## src/rtl/complex_solver_if.sv

```systemverilog
// -----------------------------------------------------------------------------
// complex_solver_if
//
// Purpose:
//   Bundles the control handshake and the pair stream of complex_solver so the
//   solver and its driver/consumer connect through one port.
//
// Signals:
//   start      driver -> solver  Begin a search (honoured only while idle).
//   target     driver -> solver  Wanted tree output, latched with start.
//   out_ready  driver -> solver  Consumer accepts the pair on out_valid & out_ready.
//   busy       solver -> driver  High while a search is running or draining.
//   out_valid  solver -> driver  out_x/out_y hold a matching pair.
//   out_x      solver -> driver  Matching x operand (WIDTH bits).
//   out_y      solver -> driver  Matching y operand (WIDTH bits).
//   done       solver -> driver  One-cycle pulse at the end of a search.
//   match_cnt  solver -> driver  Accepted-pair count (2*WIDTH+1 bits), present
//                                only when COMPLEX_SOLVER_MATCH_CNT_EN is defined.
//
// Modports:
//   master  the side that starts searches and consumes pairs.
//   slave   the solver itself.
//
// Configuration macro: COMPLEX_SOLVER_MATCH_CNT_EN
// -----------------------------------------------------------------------------
interface complex_solver_if #(
    parameter int WIDTH = 8
);
    logic             start;
    logic             target;
    logic             out_ready;
    logic             busy;
    logic             out_valid;
    logic [WIDTH-1:0] out_x;
    logic [WIDTH-1:0] out_y;
    logic             done;
`ifdef COMPLEX_SOLVER_MATCH_CNT_EN
    logic [2*WIDTH:0] match_cnt;

    modport master (
        output start, target, out_ready,
        input  busy, out_valid, out_x, out_y, done, match_cnt
    );

    modport slave (
        input  start, target, out_ready,
        output busy, out_valid, out_x, out_y, done, match_cnt
    );
`else
    modport master (
        output start, target, out_ready,
        input  busy, out_valid, out_x, out_y, done
    );

    modport slave (
        input  start, target, out_ready,
        output busy, out_valid, out_x, out_y, done
    );
`endif
endinterface

```

## src/rtl/complex_solver.sv

```systemverilog
// -----------------------------------------------------------------------------
// complex_solver
//
// Purpose:
//   Sequential inverse of the AND-OR reduction tree
//     f = ((x0y0|x1y1)&(x2y2|x3y3)) | ((x4y4|x5y5)&(x6y6|x7y7))   (WIDTH = 8)
//   Generalised: level 1 is a bitwise AND of x and y, every following
//   pairwise level alternates OR, AND, OR, ... up to a single bit.
//   After a start it walks every (x,y) pair in ascending order of
//   idx = {x, y} and streams out each pair whose tree output equals the
//   latched target, one candidate evaluated per cycle, with valid/ready
//   back-pressure on the output.
//
// Parameters:
//   WIDTH   Operand width; power of two, >= 2. Search space is 2^(2*WIDTH).
//
// Ports:
//   clk     Clock, all logic on the rising edge.
//   rst     Synchronous reset, active-high. Aborts a running search without
//           issuing a done pulse.
//   bus     complex_solver_if.slave: start/target/out_ready in,
//           busy/out_valid/out_x/out_y/done (and match_cnt) out.
//
// Configuration macro:
//   COMPLEX_SOLVER_MATCH_CNT_EN  When defined, bus.match_cnt counts accepted
//                                pairs; cleared on start and reset, and holds
//                                its final value from done until the next start.
//                                When undefined, no counter exists.
//
// Timing:
//   start sampled in cycle 0 -> idx 0 evaluated in cycle 1 -> a matching pair
//   is visible on out_x/out_y in cycle 2. done is asserted in the last DRAIN
//   cycle, i.e. while busy is still high, so a start in that same cycle lands
//   outside IDLE and is ignored.
// -----------------------------------------------------------------------------
module complex_solver #(
    parameter int WIDTH = 8
) (
    input  logic            clk,
    input  logic            rst,
    complex_solver_if.slave bus
);

    localparam int IDX_W  = 2 * WIDTH;
    localparam int LEVELS = $clog2(WIDTH);

    typedef enum logic [1:0] {
        IDLE  = 2'd0,
        RUN   = 2'd1,
        DRAIN = 2'd2
    } state_t;

    state_t           state;
    state_t           state_next;

    logic [IDX_W-1:0] idx;
    logic             target_q;
    logic [WIDTH-1:0] x_q;
    logic [WIDTH-1:0] y_q;
    logic             valid_q;

    logic [WIDTH-1:0] cur_x;
    logic [WIDTH-1:0] cur_y;
    logic             tree_out;
    logic             match;
    logic             last_idx;
    logic             stall;

    // FSM decode results
    logic             busy;
    logic             done;
    logic             load_start;
    logic             eval_en;

    assign cur_x    = idx[IDX_W-1:WIDTH];
    assign cur_y    = idx[WIDTH-1:0];
    assign last_idx = &idx;

    // A held pair that the consumer has not taken freezes the walk.
    assign stall = valid_q & ~bus.out_ready;

    // -------------------------------------------------------------------------
    // Reduction tree. Level 0 is the bitwise AND of the operands; level l
    // halves the vector, combining neighbours with OR on odd levels and AND
    // on even levels. Each level is sized exactly so every bit is used.
    // -------------------------------------------------------------------------
    for (genvar l = 0; l <= LEVELS; l++) begin : g_lvl
        logic [(WIDTH >> l) - 1:0] v;

        if (l == 0) begin : g_leaf
            assign v = cur_x & cur_y;
        end else begin : g_pair
            for (genvar i = 0; i < (WIDTH >> l); i++) begin : g_node
                if ((l % 2) == 1) begin : g_or
                    assign v[i] = g_lvl[l-1].v[2*i] | g_lvl[l-1].v[2*i+1];
                end else begin : g_and
                    assign v[i] = g_lvl[l-1].v[2*i] & g_lvl[l-1].v[2*i+1];
                end
            end
        end
    end

    assign tree_out = g_lvl[LEVELS].v[0];
    assign match    = (tree_out == target_q);

    // -------------------------------------------------------------------------
    // State register
    // -------------------------------------------------------------------------
    // NOTE: sequential state uses non-blocking assignments so every register
    // samples the pre-edge values of the others, independent of block order.
    always_ff @(posedge clk) begin
        if (rst) begin
            state <= IDLE;
        end else begin
            state <= state_next;
        end
    end

    // -------------------------------------------------------------------------
    // Next-state and control decode
    // -------------------------------------------------------------------------
    // NOTE: every signal written here gets a default first; a path that left
    // one unassigned would infer a latch.
    always_comb begin
        state_next = state;
        busy       = 1'b0;
        done       = 1'b0;
        load_start = 1'b0;
        eval_en    = 1'b0;

        unique case (state)
            IDLE: begin
                if (bus.start) begin
                    load_start = 1'b1;
                    state_next = RUN;
                end
            end

            RUN: begin
                busy = 1'b1;
                if (!stall) begin
                    eval_en = 1'b1;
                    // The final index is evaluated here; no wrap afterwards.
                    if (last_idx) begin
                        state_next = DRAIN;
                    end
                end
            end

            DRAIN: begin
                busy = 1'b1;
                // Finish once nothing is pending or the pending pair is being
                // taken this cycle. A reset in this cycle wins: no done pulse.
                if (!rst && (!valid_q || bus.out_ready)) begin
                    done       = 1'b1;
                    state_next = IDLE;
                end
            end

            default: begin
                state_next = IDLE;
            end
        endcase
    end

    // -------------------------------------------------------------------------
    // Search datapath
    // -------------------------------------------------------------------------
    always_ff @(posedge clk) begin
        if (rst) begin
            idx      <= '0;
            target_q <= 1'b0;
            x_q      <= '0;
            y_q      <= '0;
            valid_q  <= 1'b0;
        end else begin
            if (load_start) begin
                target_q <= bus.target;
                idx      <= '0;
            end

            if (eval_en) begin
                if (match) begin
                    // Only a new match updates the visible operands.
                    x_q     <= cur_x;
                    y_q     <= cur_y;
                    valid_q <= 1'b1;
                end else begin
                    // Any pending pair was consumed this cycle (not stalled).
                    valid_q <= 1'b0;
                end

                if (!last_idx) begin
                    idx <= idx + IDX_W'(1);
                end
            end

            if (done) begin
                valid_q <= 1'b0;
            end
        end
    end

`ifdef COMPLEX_SOLVER_MATCH_CNT_EN
    // -------------------------------------------------------------------------
    // Accepted-pair counter. One bit wider than idx so a search where every
    // pair matches (2^(2*WIDTH) pairs) still fits.
    // -------------------------------------------------------------------------
    logic [IDX_W:0] match_cnt_q;

    always_ff @(posedge clk) begin
        if (rst) begin
            match_cnt_q <= '0;
        end else if (load_start) begin
            match_cnt_q <= '0;
        end else if (valid_q && bus.out_ready) begin
            match_cnt_q <= match_cnt_q + (IDX_W + 1)'(1);
        end
    end

    assign bus.match_cnt = match_cnt_q;
`endif

    // -------------------------------------------------------------------------
    // Outputs
    // -------------------------------------------------------------------------
    assign bus.busy      = busy;
    assign bus.done      = done;
    assign bus.out_valid = valid_q;
    assign bus.out_x     = x_q;
    assign bus.out_y     = y_q;

endmodule
```

## src/flat_wrapper.sv

```systemverilog
// flat-port wrapper written by rule: the top's interface ports become plain ports
module complex_solver_flat 
#(
    parameter int WIDTH = 8
)
  (clk, rst, bus_start, bus_target, bus_out_ready, bus_busy, bus_out_valid, bus_out_x, bus_out_y, bus_done);
  complex_solver_if #(.WIDTH(WIDTH)) bus_i ();
  input  logic clk;
  input  logic rst;
  input wire logic [$bits(bus_i.start)-1:0] bus_start;
  input wire logic [$bits(bus_i.target)-1:0] bus_target;
  input wire logic [$bits(bus_i.out_ready)-1:0] bus_out_ready;
  output wire logic [$bits(bus_i.busy)-1:0] bus_busy;
  output wire logic [$bits(bus_i.out_valid)-1:0] bus_out_valid;
  output wire logic [$bits(bus_i.out_x)-1:0] bus_out_x;
  output wire logic [$bits(bus_i.out_y)-1:0] bus_out_y;
  output wire logic [$bits(bus_i.done)-1:0] bus_done;
  assign bus_i.start = bus_start;
  assign bus_i.target = bus_target;
  assign bus_i.out_ready = bus_out_ready;
  assign bus_busy = bus_i.busy;
  assign bus_out_valid = bus_i.out_valid;
  assign bus_out_x = bus_i.out_x;
  assign bus_out_y = bus_i.out_y;
  assign bus_done = bus_i.done;
  complex_solver #(.WIDTH(WIDTH)) u_core (.clk(clk), .rst(rst), .bus(bus_i));
endmodule
```

## config.mk

```make
export PLATFORM = asap7
export DESIGN_NAME = complex_solver_flat
export DESIGN_NICKNAME = d
export VERILOG_FILES = /design/src/rtl/complex_solver_if.sv /design/src/rtl/complex_solver.sv /design/src/flat_wrapper.sv
export SDC_FILE = /design/constraint.sdc
export NUM_CORES = 1
export LEC_CHECK = 0
export BUFFER_PORTS_ARGS = -buffer_cell BUFx2_ASAP7_75t_R
export CAP_MARGIN = 20
export CELL_PAD_IN_SITES_DETAIL_PLACEMENT = 1
export CELL_PAD_IN_SITES_GLOBAL_PLACEMENT = 2
export CORE_ASPECT_RATIO = 0.9
export CORE_MARGIN = 1
export CORE_UTILIZATION = 35
export CORNER = TC
export DETAILED_ROUTE_END_ITERATION = 16
export PLACE_DENSITY = 0.78
export SLEW_MARGIN = 20
export SYNTH_ARGS = -nofsm -noshare
export SYNTH_HDL_FRONTEND = slang
export SYNTH_SLANG_ARGS = --single-unit
```

## constraint.sdc

```tcl
# times in ps, capacitances in fF
create_clock -name clk -period 370 [get_ports clk]
set_clock_uncertainty 5 [all_clocks]
set_input_delay 92.5 -clock clk [delete_from_list [all_inputs] [get_ports clk]]
set_output_delay 92.5 -clock clk [all_outputs]
set_load 2 [all_outputs]
```

==> Yosys cells after proc, flatten, opt, wreduce, memory -nomap -nowiden <==
Cells that the tools add are included.
{ "op_classes": {"mux": 16, "n_reduce_logical": 10, "add_sub_neg": 1, "bitwise_logic": 10, "eq_ne": 7} }
{ "op_table": {"columns": ["cell", "n"], "rows": [
  ["$mux 16", 3],
  ["$add 16x1->16 const B", 1],
  ["$reduce_and 16->1", 1],
  ["$and 8x8->8", 1],
  ["$mux 1", 8],
  ["$mux 2", 4],
  ["$pmux 2 s3", 1],
  ["$or 1x1->1", 5],
  ["$ne 2x1->1 const B", 2],
  ["$ne 2x2->1 const B", 2],
  ["$reduce_and 4->1", 1],
  ["$reduce_or 2->1", 2],
  ["$and 1x1->1", 3],
  ["$eq 2x1->1 const B", 1],
  ["$eq 2x2->1 const B", 1],
  ["$logic_not 1->1", 2],
  ["$logic_not 2->1", 1],
  ["$reduce_and 2->1", 1],
  ["$eq 1x1->1", 1],
  ["$logic_and 1x1->1", 1],
  ["$logic_or 1x1->1", 1],
  ["$not 1->1", 1]
]} }
{ "word_totals": {"out_inout_bits": 19, "ff_bits": 36, "word_cells": 50} }

==> Depth between registers and ports, before layout <==
Gate-level depths: netlist of run 1.
{ "depth": {"depth_word": 6, "mapped_depth": 9, "ltp_nobuf": 5} }

==> Least setup slack after synthesis of run 1 <==
No wires, ideal clock.
{ "synth_timing": {"path_kind": "register to register", "from": "register u_core.idx[3]", "to": "register u_core.idx[6]", "required_ps": 344.7, "setup_slack_ps": 60.2, "arrival_time_ps": 284.5, "path_buffers": 3, "path_stages_with_launch": 9, "cell_sequence": "DFFHQNx1 -> OR4x1 -> BUFx6f -> OR3x1 -> BUFx6f -> OA21x2 -> BUFx6f -> NOR2x2 -> AO221x2"} }
{ "synth_between": {"elab_chain_len": 3, "elab_cells_between_ends": 4, "classes_between": "add/sub (1); mux (2); reduce/logical (1)"} }
{ "synth_rtl": {"columns": ["element", "line", "rtl"], "rows": [
  ["start: declaration", "complex_solver.sv:56", "logic [IDX_W-1:0] idx;"],
  ["start signal: assignment", "complex_solver.sv:194", "idx <= idx + IDX_W'(1);"],
  ["$add 16x1->16 / $reduce_and 16->1 (equally long branches)", "complex_solver.sv:194, complex_solver.sv:77", null],
  ["$mux 16 *", "complex_solver.sv:193", "if (!last_idx) begin"],
  ["$mux 16 *", "complex_solver.sv:182", "if (eval_en) begin"]
]} }
Every way passes the cells marked *; elsewhere a longest branch is shown, timed or not.
A chain may end at the register's enable or synchronous reset.

==> Worst setup path in the final report of run 1 <==
{ "layout_timing": {"from": "register u_core.state[0]", "to": "output bus_done"} }
{ "layout_between": {"elab_chain_len": 2} }
{ "layout_rtl": {"columns": ["element", "line", "rtl"], "rows": [
  ["start: declaration", "complex_solver.sv:53", "state_t state;"],
  ["start signal: assignment", "complex_solver.sv:115", "state <= state_next;"],
  ["$eq 2x2->1", "complex_solver.sv:131", "unique case (state)"],
  ["$mux 1", "complex_solver.sv:131", null],
  ["end: declaration", "flat_wrapper.sv:17", "output wire logic [$bits(bus_i.done)-1:0] bus_done;"]
]} }
Every way passes these cells.

==> results of run 1 <==
cells by family after synthesis:
logic type	after synthesis	synth area share [%]
AOI/OAI and AO/OA	77	29.2
buffers and inverters	59	12.9
and+or+nand+nor	57	19.1
DFF	36	37.1
xor gates and xnor gates	3	1.70
path summary, 6_finish.rpt:
check,endpoint,slack (ps),cells after the start
setup / recovery,bus_done,49,4
hold / removal,u_core.state[1]$_SDFFE_PP0P_,56,3
setup reg to reg,u_core.idx[9]$_SDFF_PP0_,52,5
hold reg to reg,u_core.state[0]$_SDFFE_PP0P_,67,1
registers in the layout (all words and copies together), names as in the netlist:
name                  flops
u_core.state              2
u_core.bus.out_valid      1
u_core.bus.out_x          8
u_core.idx               16
u_core.target_q           1
u_core.bus.out_y          8
area by class of cell:
class | count | area, µm² | area share (%)
inverters | 36 | 1.57 | 4.97
clock inverters | 1 | 0.0729 | 0.230
clock buffers | 7 | 1.01 | 3.18
well taps | 62 | 1.81 | 5.71
flip-flops and latches | 36 | 10.5 | 33.1
multi-input cells | 137 | 14.2 | 44.7
repair buffers | 33 | 2.55 | 8.05
through the flow:
| step | power [mW] | std cells | util, % | hold slack [ps] | worst slack (ps) |
|---|---|---|---|---|---|
| after floorplan | 0.163 | 232 | - | 64.4 | 60.2 |
| after global placement | 0.170 | 304 | 38.7 | 68.5 | 57.9 |
| after detailed placement | 0.170 | 304 | 38.7 | 69.6 | 55.1 |
| after CTS | 0.262 | 312 | 40.1 | 55.9 | 47.0 |
| after global routing | 0.268 | 312 | 40.1 | 54.0 | 33.2 |
| final | 0.261 | 312 | 40.1 | 55.8 | 48.6 |
metal layers:
metal  track usage (%)  wire length [µm]
M2                15.3               269
M3                11.4               269
M4                1.54                34
M5                2.06                17
M6                   0                 0
M7                   0                 0
placed cells by master, fill, tap and decap left out, types with 3 or more instances in the layout:
cell | synthesis | routed
AND2x2 | 3 | 3
OR4x1 | 9 | 9
AO221x2 | 3 | 3
OAI22x1 | 4 | 4
BUFx3 | 3 | 10
NOR2x1 | 11 | 11
OAI21x1 | 5 | 5
AND3x1 | 6 | 6
NAND2x1 | 6 | 6
AO21x1 | 31 | 31
OR3x1 | 11 | 11
OA211x2 | 23 | 23
INVx1 | 36 | 36
AOI21x1 | 5 | 5
OA21x2 | 5 | 5
OR5x1 | 3 | 3
DFFHQNx1 | 36 | 36
BUFx2 | 15 | 28
power groups by stage:
stage	sequential, mW	combinational [mW]	clock, mW
floorplan	0.128	0.0350	0
global placement	0.129	0.0415	0
detailed placement	0.129	0.0417	0
CTS	0.123	0.0419	0.0967
global route	0.124	0.0438	0.100
finish	0.123	0.0413	0.0962
critical path, delay by kind of cell (launching register included):
family | cells | cell delay (ps)
buf+inv | 2 | 46
simple gates | 2 | 49
flops | 1 | 74
==> out/results.ini, run 1 <==
[floorplanning]
core_area_um2 = 79.1
ioPinCount = 24
fp.dieH_um = 10.5
start_util_pct = 35.8
fp-row-count = 31
die_area_um2 = 121
floorplan.die.width_um = 11.5

[critical_path]
crit_fanout = 5
cp_slowest_cell = DFFHQNx1
cp.required_ps = 273
r2r-start = u_core.idx[1]$_SDFF_PP0_
crit_path_end_kind = output pin
cpPeakStageDelay_ps = 74
cp-start-kind = register
worstPathArrival_ps = 224
crit_type = reg2out
crit_path_start = u_core.state[0]$_SDFFE_PP0P_
crit_path_cell_trace = INVx1 -> OR3x1 -> NOR2x1 -> BUFx2

[clocking]
cts_max_path_buffers = 2
h-tree-depth = 2
clk_pin_slew_ps = 38
cts.sink_count = 36
cts_buffers = 5
clock_latency_ps = 55
cts_resized = 0
cts_tree = built
cts_root_buffer = BUFx2
cts_hold_buffers = 0
post-cts-setup-buffers = 0

[logic_synthesis]
syn_area_per_cell_um2 = 0.122
yosys.area.top_type = DFFHQNx1
async_flop_share_pct = 0
netlist_area_um2 = 28.3
synthesis.nets = 237
ys_top_cells_by_count = 36 x DFFHQNx1, 36 x INVx1, 31 x AO21x1
synthTopCellsByArea = DFFHQNx1 37%, AO21x1 9.6%, OA211x2 9.5%, INVx1 5.6%, BUFx2 3.9%
synth_seq_cells = 36
ys_types = 28
ys_seq_area_share_pct = 37.1
netlist.area_leader.share_pct = 37.1
synth_warnings = 1
dominantRegCellSynth = DFFHQNx1
synth_cells = 232

[timing]
finalHoldViolations = 0
layout_min_cycle_time_ps = 321
maxSlewViolCount = 0
setup_violations = 0
period_share_pct = 86.9
tightest_slew_ps = 135
slew-limit-headroom_pct = 57.9
timing.fmax_mhz = 3110
rsz0062_at_grt = no
tns_ps = 0

[drt]
first_pass_iters = 4
vias = 2088
viasPerCell = 6.69
final_antenna_net_count = 0
drc = 0
wirelength_um = 589
drt_iter0_drc = 87
post_drt_wl_per_cell_um = 1.89

[layout]
drive_above_1_share_pct = 33.2
fill_cells = 490
diodes = 0
nets = 254
syn2layout_area_growth_pct = 11.8
final_area_um2 = 31.7

[power_and_ir_drop]
internal_power_mw = 0.193
sequentialPowerShare_pct = 47.3
ir_worst_vdd_mv = 1.90
switchingPower_mw = 0.0679
powerDensity_mw_per_mm2 = 8240
pwr-share-comb_pct = 15.8
pwr-share-clk_pct = 36.9
p_leak_nw = 28.2
swShare_pct = 26.0

[hold_path]
hp-start = bus_out_ready
min_path_type = in2reg

[placed_design]
gp_congestion = 0.539
place_hpwl_um = 410
port_buffers = 23
placed_area_um2 = 30.6

[grt]
globalRouteOverflowTotal = 0
grt_start_max_net_pins = 24
grt_pass1_wl_um = 963
first_global_vias = 1979
grt_usage_pct = 6.21

[outcome]
status = finished, final reports clean

[job]
cap_violations = 0

No activity file was read; power rests on OpenSTA's default activity.
==> run 2: changes to the inputs <==
--- a/config.mk
+++ b/config.mk
@@ -5,7 +5,6 @@
 export SDC_FILE = /design/constraint.sdc
 export NUM_CORES = 1
 export LEC_CHECK = 0
-export BUFFER_PORTS_ARGS = -buffer_cell BUFx2_ASAP7_75t_R
 export CAP_MARGIN = 20
 export CELL_PAD_IN_SITES_DETAIL_PLACEMENT = 1
 export CELL_PAD_IN_SITES_GLOBAL_PLACEMENT = 2
@@ -13,8 +12,10 @@
 export CORE_MARGIN = 1
 export CORE_UTILIZATION = 35
 export CORNER = TC
+export CTS_CLUSTER_DIAMETER = 10
 export DETAILED_ROUTE_END_ITERATION = 16
-export PLACE_DENSITY = 0.78
+export DONT_BUFFER_PORTS = 1
+export PLACE_DENSITY = 0.74
 export SLEW_MARGIN = 20
 export SYNTH_ARGS = -nofsm -noshare
 export SYNTH_HDL_FRONTEND = slang
==> run 2 against run 1 <==
  * Worst hold slack got worse by 36 ps
  * Power is 16% lower
  * Sequential power is essentially flat
  * Die area unchanged
  * Critical path depth is 1 higher
  * Via count fell by 6.2%
  * Maximum frequency grew 1.6%
  * Clock power decreased by 35%
  * Largest cell class unchanged
  * Core utilization is 2.8 points lower
  * Combinational power down 17%
  * Critical path type is now reg2reg
==> out/results.ini, run 2 (synthesized netlist as in run 1, its figures left out) <==
[critical_path]
crit_fanout = 10  ; +5
reg2reg_to = u_core.idx[9]$_SDFF_PP0_
crit_family = simple AND/OR/NAND/NOR gates
r2r_cells = 5  ; unchanged
cp_slowest_cell = DFFHQNx1
crit_path_cell_trace = OR4x1 -> OR5x2 -> OA21x2 -> NOR2x2 -> AO221x2
worstPathArrival_ps = 352  ; +128 ps
crit_path_end_kind = register
cp-start-kind = register
cpPeakStageDelay_ps = 75  ; about the same
r2r-start = u_core.idx[11]$_SDFF_PP0_
crit_path_start = u_core.idx[11]$_SDFF_PP0_
timing.critical_path.buf_inv = 0  ; -2
crit_type = reg2reg
rrSetupSlack_ps = 54  ; +2 ps
cp.required_ps = 406  ; +133 ps

[clocking]
clk_pin_slew_ps = 36  ; -3 ps
cts_resized = 0  ; unchanged
post-cts-setup-buffers = 0  ; unchanged
cts_hold_buffers = 0  ; unchanged
h-tree-depth = 2  ; unchanged
clock_latency_ps = 53  ; -2 ps
cts_max_path_buffers = 2  ; unchanged
cts_tree = built
cts.sink_count = 36  ; unchanged
cts_buffers = 5  ; unchanged
cts_root_buffer = BUFx2

[timing]
setup_violations = 0  ; unchanged
holdWs_ps = 20.3  ; -35.5 ps
finalHoldViolations = 0  ; unchanged
tightest_slew_ps = 134  ; -0.801 ps
tns_ps = 0  ; unchanged
maxSlewViolCount = 0  ; unchanged
rsz0062_at_grt = no
timing.fmax_mhz = 3160  ; +1.6%
period_share_pct = 85.5  ; -1.4 points
slew-limit-headroom_pct = 58.2  ; +0.25 points
layout_min_cycle_time_ps = 316  ; -5.17 ps

[hold_path]
min_path_type = in2reg
hold_path_depth = 1  ; -2
hp-start = rst
hold_end = u_core.state[1]$_SDFFE_PP0P_

[layout]
fill_cells = 491  ; +0.20%
largest_reg_flops = 16  ; unchanged
final_area_um2 = 29.4  ; -7.1%
nets = 230  ; -9.4%
final_cell_mix = 36 x INVx1, 36 x DFFHQNx1, 31 x AO21x1, 23 x OA211x2
drive_above_1_share_pct = 25.8  ; -7.4 points
largest_register = u_core.idx
diodes = 0  ; unchanged
syn2layout_area_growth_pct = 3.91

[drt]
post_drt_wl_per_cell_um = 2.04  ; +8.2%
drc = 0  ; unchanged
viasPerCell = 6.82  ; +1.9%
final_antenna_net_count = 0  ; unchanged
m3_length_um = 288  ; +7.1%
wl_m2_um = 247  ; -8.2%
drt_iter0_drc = 59  ; -32%
wirelength_um = 586  ; -0.51%
first_pass_iters = 4  ; unchanged
m4_length_um = 34  ; unchanged
vias = 1958  ; -6.2%

[floorplanning]
floorplan.die.width_um = 11.5  ; unchanged
fp-row-count = 31  ; unchanged
fp.dieH_um = 10.5  ; unchanged
core_area_um2 = 79.1  ; unchanged
ioPinCount = 24  ; unchanged
die_area_um2 = 121  ; unchanged
start_util_pct = 35.8  ; unchanged

[power_and_ir_drop]
pwr-share-comb_pct = 15.6  ; -0.2 points
power.total_mw = 0.220  ; -16%
switchingPower_mw = 0.0604  ; -11%
powerDensity_mw_per_mm2 = 7470  ; -9.3%
pwr-share-clk_pct = 28.2  ; -8.7 points
internal_power_mw = 0.160  ; -17%
p_leak_nw = 25.0  ; -11%
swShare_pct = 27.4  ; +1.4 points
ir_worst_vdd_mv = 1.23  ; -36%
sequentialPowerShare_pct = 56.2  ; +8.9 points

[placed_design]
placed_area_um2 = 28.8  ; -5.8%
place_hpwl_um = 400  ; -2.4%
port_buffers = 0  ; -100%
gp_congestion = 0.546  ; +1.4%

[grt]
grt_usage_pct = 6.01  ; -0.21 points
first_global_vias = 1868  ; -5.6%
grt_pass1_wl_um = 932  ; -3.2%
grt_start_max_net_pins = 24  ; unchanged
globalRouteOverflowTotal = 0  ; unchanged

[outcome]
status = finished, final reports clean

[job]
cap_violations = 0  ; unchanged

[run 2: changes by cell type in the layout (fill, tap and decap cells not counted), sizes merged]
cell,before,now
INV,37,36
BUF,40,16
[run 2: layer usage]
| layer | up-vias | track usage (%) | share of wire (%) |
|---|---|---|---|
| M3 | 79 | 12.1 | 49 |
| M5 | 0 | 1.43 | 2.6 |
| M1 | 785 | - | - |
| M4 | 18 | 1.97 | 5.8 |
| M6 | 0 | 0 | 0 |
| M7 | - | 0 | 0 |
| M2 | 1076 | 13.6 | 42 |
[run 2: through the flow]
stage	cells	util (%)	worst slack, ps
2_1_floorplan	232	-	60.2
3_3_place_gp	280	36.5	56.8
3_5_place_dp	280	36.5	55.2
4_1_cts	287	37.2	52.8
5_1_grt	287	37.2	39.3
6_report	287	37.2	53.8
[run 2: power by group through the flow]
stage | clock, mW | combinational [mW] | sequential [mW]
6_report | 0.0621 | 0.0343 | 0.124
4_1_cts | 0.0635 | 0.0348 | 0.124
3_3_place_gp | 0 | 0.0348 | 0.129
2_1_floorplan | 0 | 0.0350 | 0.128
3_5_place_dp | 0 | 0.0347 | 0.129
5_1_grt | 0.0672 | 0.0364 | 0.124
[run 2: area by class of cell]
cell class | instances | area (µm²) | area share, %
Clock buffer | 7 | 0.598 | 2.03
Inverter | 36 | 1.57 | 5.35
Multi-Input combinational cell | 137 | 14.2 | 48.1
Sequential cell | 36 | 10.5 | 35.7
Tap cell | 62 | 1.81 | 6.14
Timing Repair Buffer | 9 | 0.787 | 2.67
[run 2: worst max path at each step]
| stage | endpoint | slack (ps) | depth (start not counted) |
|---|---|---|---|
| after floorplan | u_core.idx[6]$_SDFF_PP0_ | 60 | 8 |
| after global placement | u_core.bus.out_x[2]$_SDFFE_PP0P_ | 57 | 4 |
| after detailed placement | u_core.idx[6]$_SDFF_PP0_ | 55 | 5 |
| after CTS | u_core.bus.out_x[2]$_SDFFE_PP0P_ | 53 | 4 |
| after global routing | u_core.bus.out_x[0]$_SDFFE_PP0P_ | 39 | 4 |
| final | u_core.idx[9]$_SDFF_PP0_ | 54 | 5 |
[run 2: worst reg2reg max path, stage delays in order (launching register included)]
cell      delay, ps
DFFHQNx1         75
OR4x1            48
OR5x2            65
OA21x2           44
NOR2x2           27
AO221x2          39
==> run 3: changes to the inputs <==
--- a/config.mk
+++ b/config.mk
@@ -15,7 +15,7 @@
 export CTS_CLUSTER_DIAMETER = 10
 export DETAILED_ROUTE_END_ITERATION = 16
 export DONT_BUFFER_PORTS = 1
-export PLACE_DENSITY = 0.74
+export PLACE_DENSITY_LB_ADDON = 0.12
 export SLEW_MARGIN = 20
 export SYNTH_ARGS = -nofsm -noshare
 export SYNTH_HDL_FRONTEND = slang
==> run 3 against run 2 <==
  * Count of clock-buffer cells in the layout unchanged
  * Core utilization down 0.11 points
  * Cell count down 0.70%
  * Worst hold slack better by 3.9 ps
  * Combinational power up 1%
  * Non-clock buffer count down 3
  * Sequential power about the same
  * Critical endpoint is now u_core.idx[6]$_SDFF_PP0_
  * Highest routed layer unchanged
==> out/results.ini, run 3 (synthesized netlist as in run 1, its figures left out) <==
[outcome]
status = finished, final reports clean

[layout]
regArea_um2 = 10.5  ; unchanged
drive_above_1_share_pct = 25.1  ; -0.67 points
largest_register = u_core.idx
postLayoutCoreUtil_pct = 37.1  ; -0.11 points
nets = 227  ; -1.3%
largest_reg_flops = 16  ; unchanged
diodes = 0  ; unchanged
multi_input_area_um2 = 14.2  ; unchanged
finalNonFillerCells = 285  ; -0.70%
fill_cells = 463  ; -5.7%
final_cell_mix = 36 x INVx1, 36 x DFFHQNx1, 31 x AO21x1, 23 x OA211x2
syn2layout_area_growth_pct = 3.60

[power_and_ir_drop]
ir_worst_vdd_mv = 1.46  ; +19%
p_leak_nw = 24.7  ; -1.1%
powerDensity_mw_per_mm2 = 7730  ; +3.5%

[timing]
timing.fmax_mhz = 3060  ; -3.4%
maxSlewViolCount = 0  ; unchanged
tns_ps = 0  ; unchanged
finalHoldViolations = 0  ; unchanged
slew-limit-headroom_pct = 52.2  ; -6.0 points
setup_violations = 0  ; unchanged
rsz0062_at_grt = no
tightest_slew_ps = 153  ; +19.2 ps
period_share_pct = 88.4  ; +3.0 points
layout_min_cycle_time_ps = 327  ; +11.0 ps

[placed_design]
gp_congestion = 0.526  ; -3.8%
placedCellCount = 277  ; -1.1%
place_hpwl_um = 421  ; +5.2%
port_buffers = 0  ; unchanged

[drt]
viasPerCell = 7.04  ; +3.2%
post_drt_wl_per_cell_um = 2.12  ; +4.0%
final_antenna_net_count = 0  ; unchanged
drc = 0  ; unchanged
drt_iter0_drc = 53  ; -10%
first_pass_iters = 3  ; -1
wirelength_um = 605  ; +3.2%
vias = 2006  ; +2.5%

[critical_path]
cp_slowest_cell = DFFHQNx1
crit_type = reg2reg
crit_path_cell_trace = OR4x1 -> OR5x2 -> OA21x2 -> NOR2x2 -> AO221x2
cp.required_ps = 406  ; about the same
crit_family = simple AND/OR/NAND/NOR gates
crit_path_end_kind = register
cpPeakStageDelay_ps = 77  ; +2 ps
worstPathArrival_ps = 364  ; +12 ps
crit_fanout = 10  ; unchanged
cp-start-kind = register
timing.critical_path.buf_inv = 0  ; unchanged

[clocking]
cts_buffers = 5  ; unchanged
post-cts-setup-buffers = 0  ; unchanged
cts_tree = built
clk_pin_slew_ps = 34  ; -2 ps
cts_resized = 0  ; unchanged
cts_root_buffer = BUFx2
cts.sink_count = 36  ; unchanged
h-tree-depth = 2  ; unchanged
cts_hold_buffers = 0  ; unchanged
cts_max_path_buffers = 2  ; unchanged
clock_latency_ps = 54  ; about the same

[grt]
grt_pass1_wl_um = 961  ; +3.1%
grt_start_max_net_pins = 25  ; +4.2%
first_global_vias = 1867  ; -0.054%
globalRouteOverflowTotal = 0  ; unchanged
grt_usage_pct = 6.26  ; +0.26 points

[floorplanning]
fp.dieH_um = 10.5  ; unchanged
start_util_pct = 35.8  ; unchanged
ioPinCount = 24  ; unchanged
fp-row-count = 31  ; unchanged
core_area_um2 = 79.1  ; unchanged
floorplan.die.width_um = 11.5  ; unchanged
die_area_um2 = 121  ; unchanged

[job]
cap_violations = 0  ; unchanged

[hold_path]
min_path_type = in2reg

run 3: changes by cell type in the layout (fill, tap and decap cells not counted), sizes merged:
cell and change:
INV +1, BUF -3
run 3: routing by layer:
metal	wire length, µm	track usage, %
M7	0	0
M2	278	15.0
M6	0	0
M3	273	11.8
M5	22	1.85
M4	31	1.84
run 3: cell type report:
cell class | instances | share of cell area [%]
flip-flops and latches | 36 | 35.8
repair buffers | 6 | 1.99
multi-input cells | 137 | 48.3
well taps | 62 | 6.16
inverters | 36 | 5.37
clock inverters | 1 | 0.248
clock buffers | 7 | 2.19
run 3: power breakdown:
part / internal, mW / switching [mW]
logic: 0.0146 / 0.0201
registers: 0.121 / 0.00226
clock network: 0.0288 / 0.0399
total: 0.165 / 0.0623
run 3: path summary, 6_finish.rpt:
path	startpoint	slack, ps	cells past startpoint	endpoint
worst max-delay path	u_core.idx[11]$_SDFF_PP0_	43	5	u_core.idx[6]$_SDFF_PP0_
worst min-delay path	rst	24	1	u_core.idx[10]$_SDFF_PP0_
worst max register to register	u_core.idx[11]$_SDFF_PP0_	43	5	u_core.idx[6]$_SDFF_PP0_
worst min register to register	u_core.state[1]$_SDFFE_PP0P_	69	1	u_core.state[0]$_SDFFE_PP0P_
run 3: per-stage QoR:
step | power, mW | instance area, µm² | worst slack [ps] | hold slack [ps]
3_3_place_gp | 0.164 | 28.6 | 41.8 | 68.2
2_1_floorplan | 0.163 | 28.3 | 60.2 | 64.4
5_1_grt | 0.234 | 29.3 | 32.3 | 17.3
6_report | 0.227 | 29.3 | 42.8 | 24.2
3_5_place_dp | 0.164 | 28.6 | 42.3 | 69.4
4_1_cts | 0.229 | 29.3 | 41.6 | 21.4
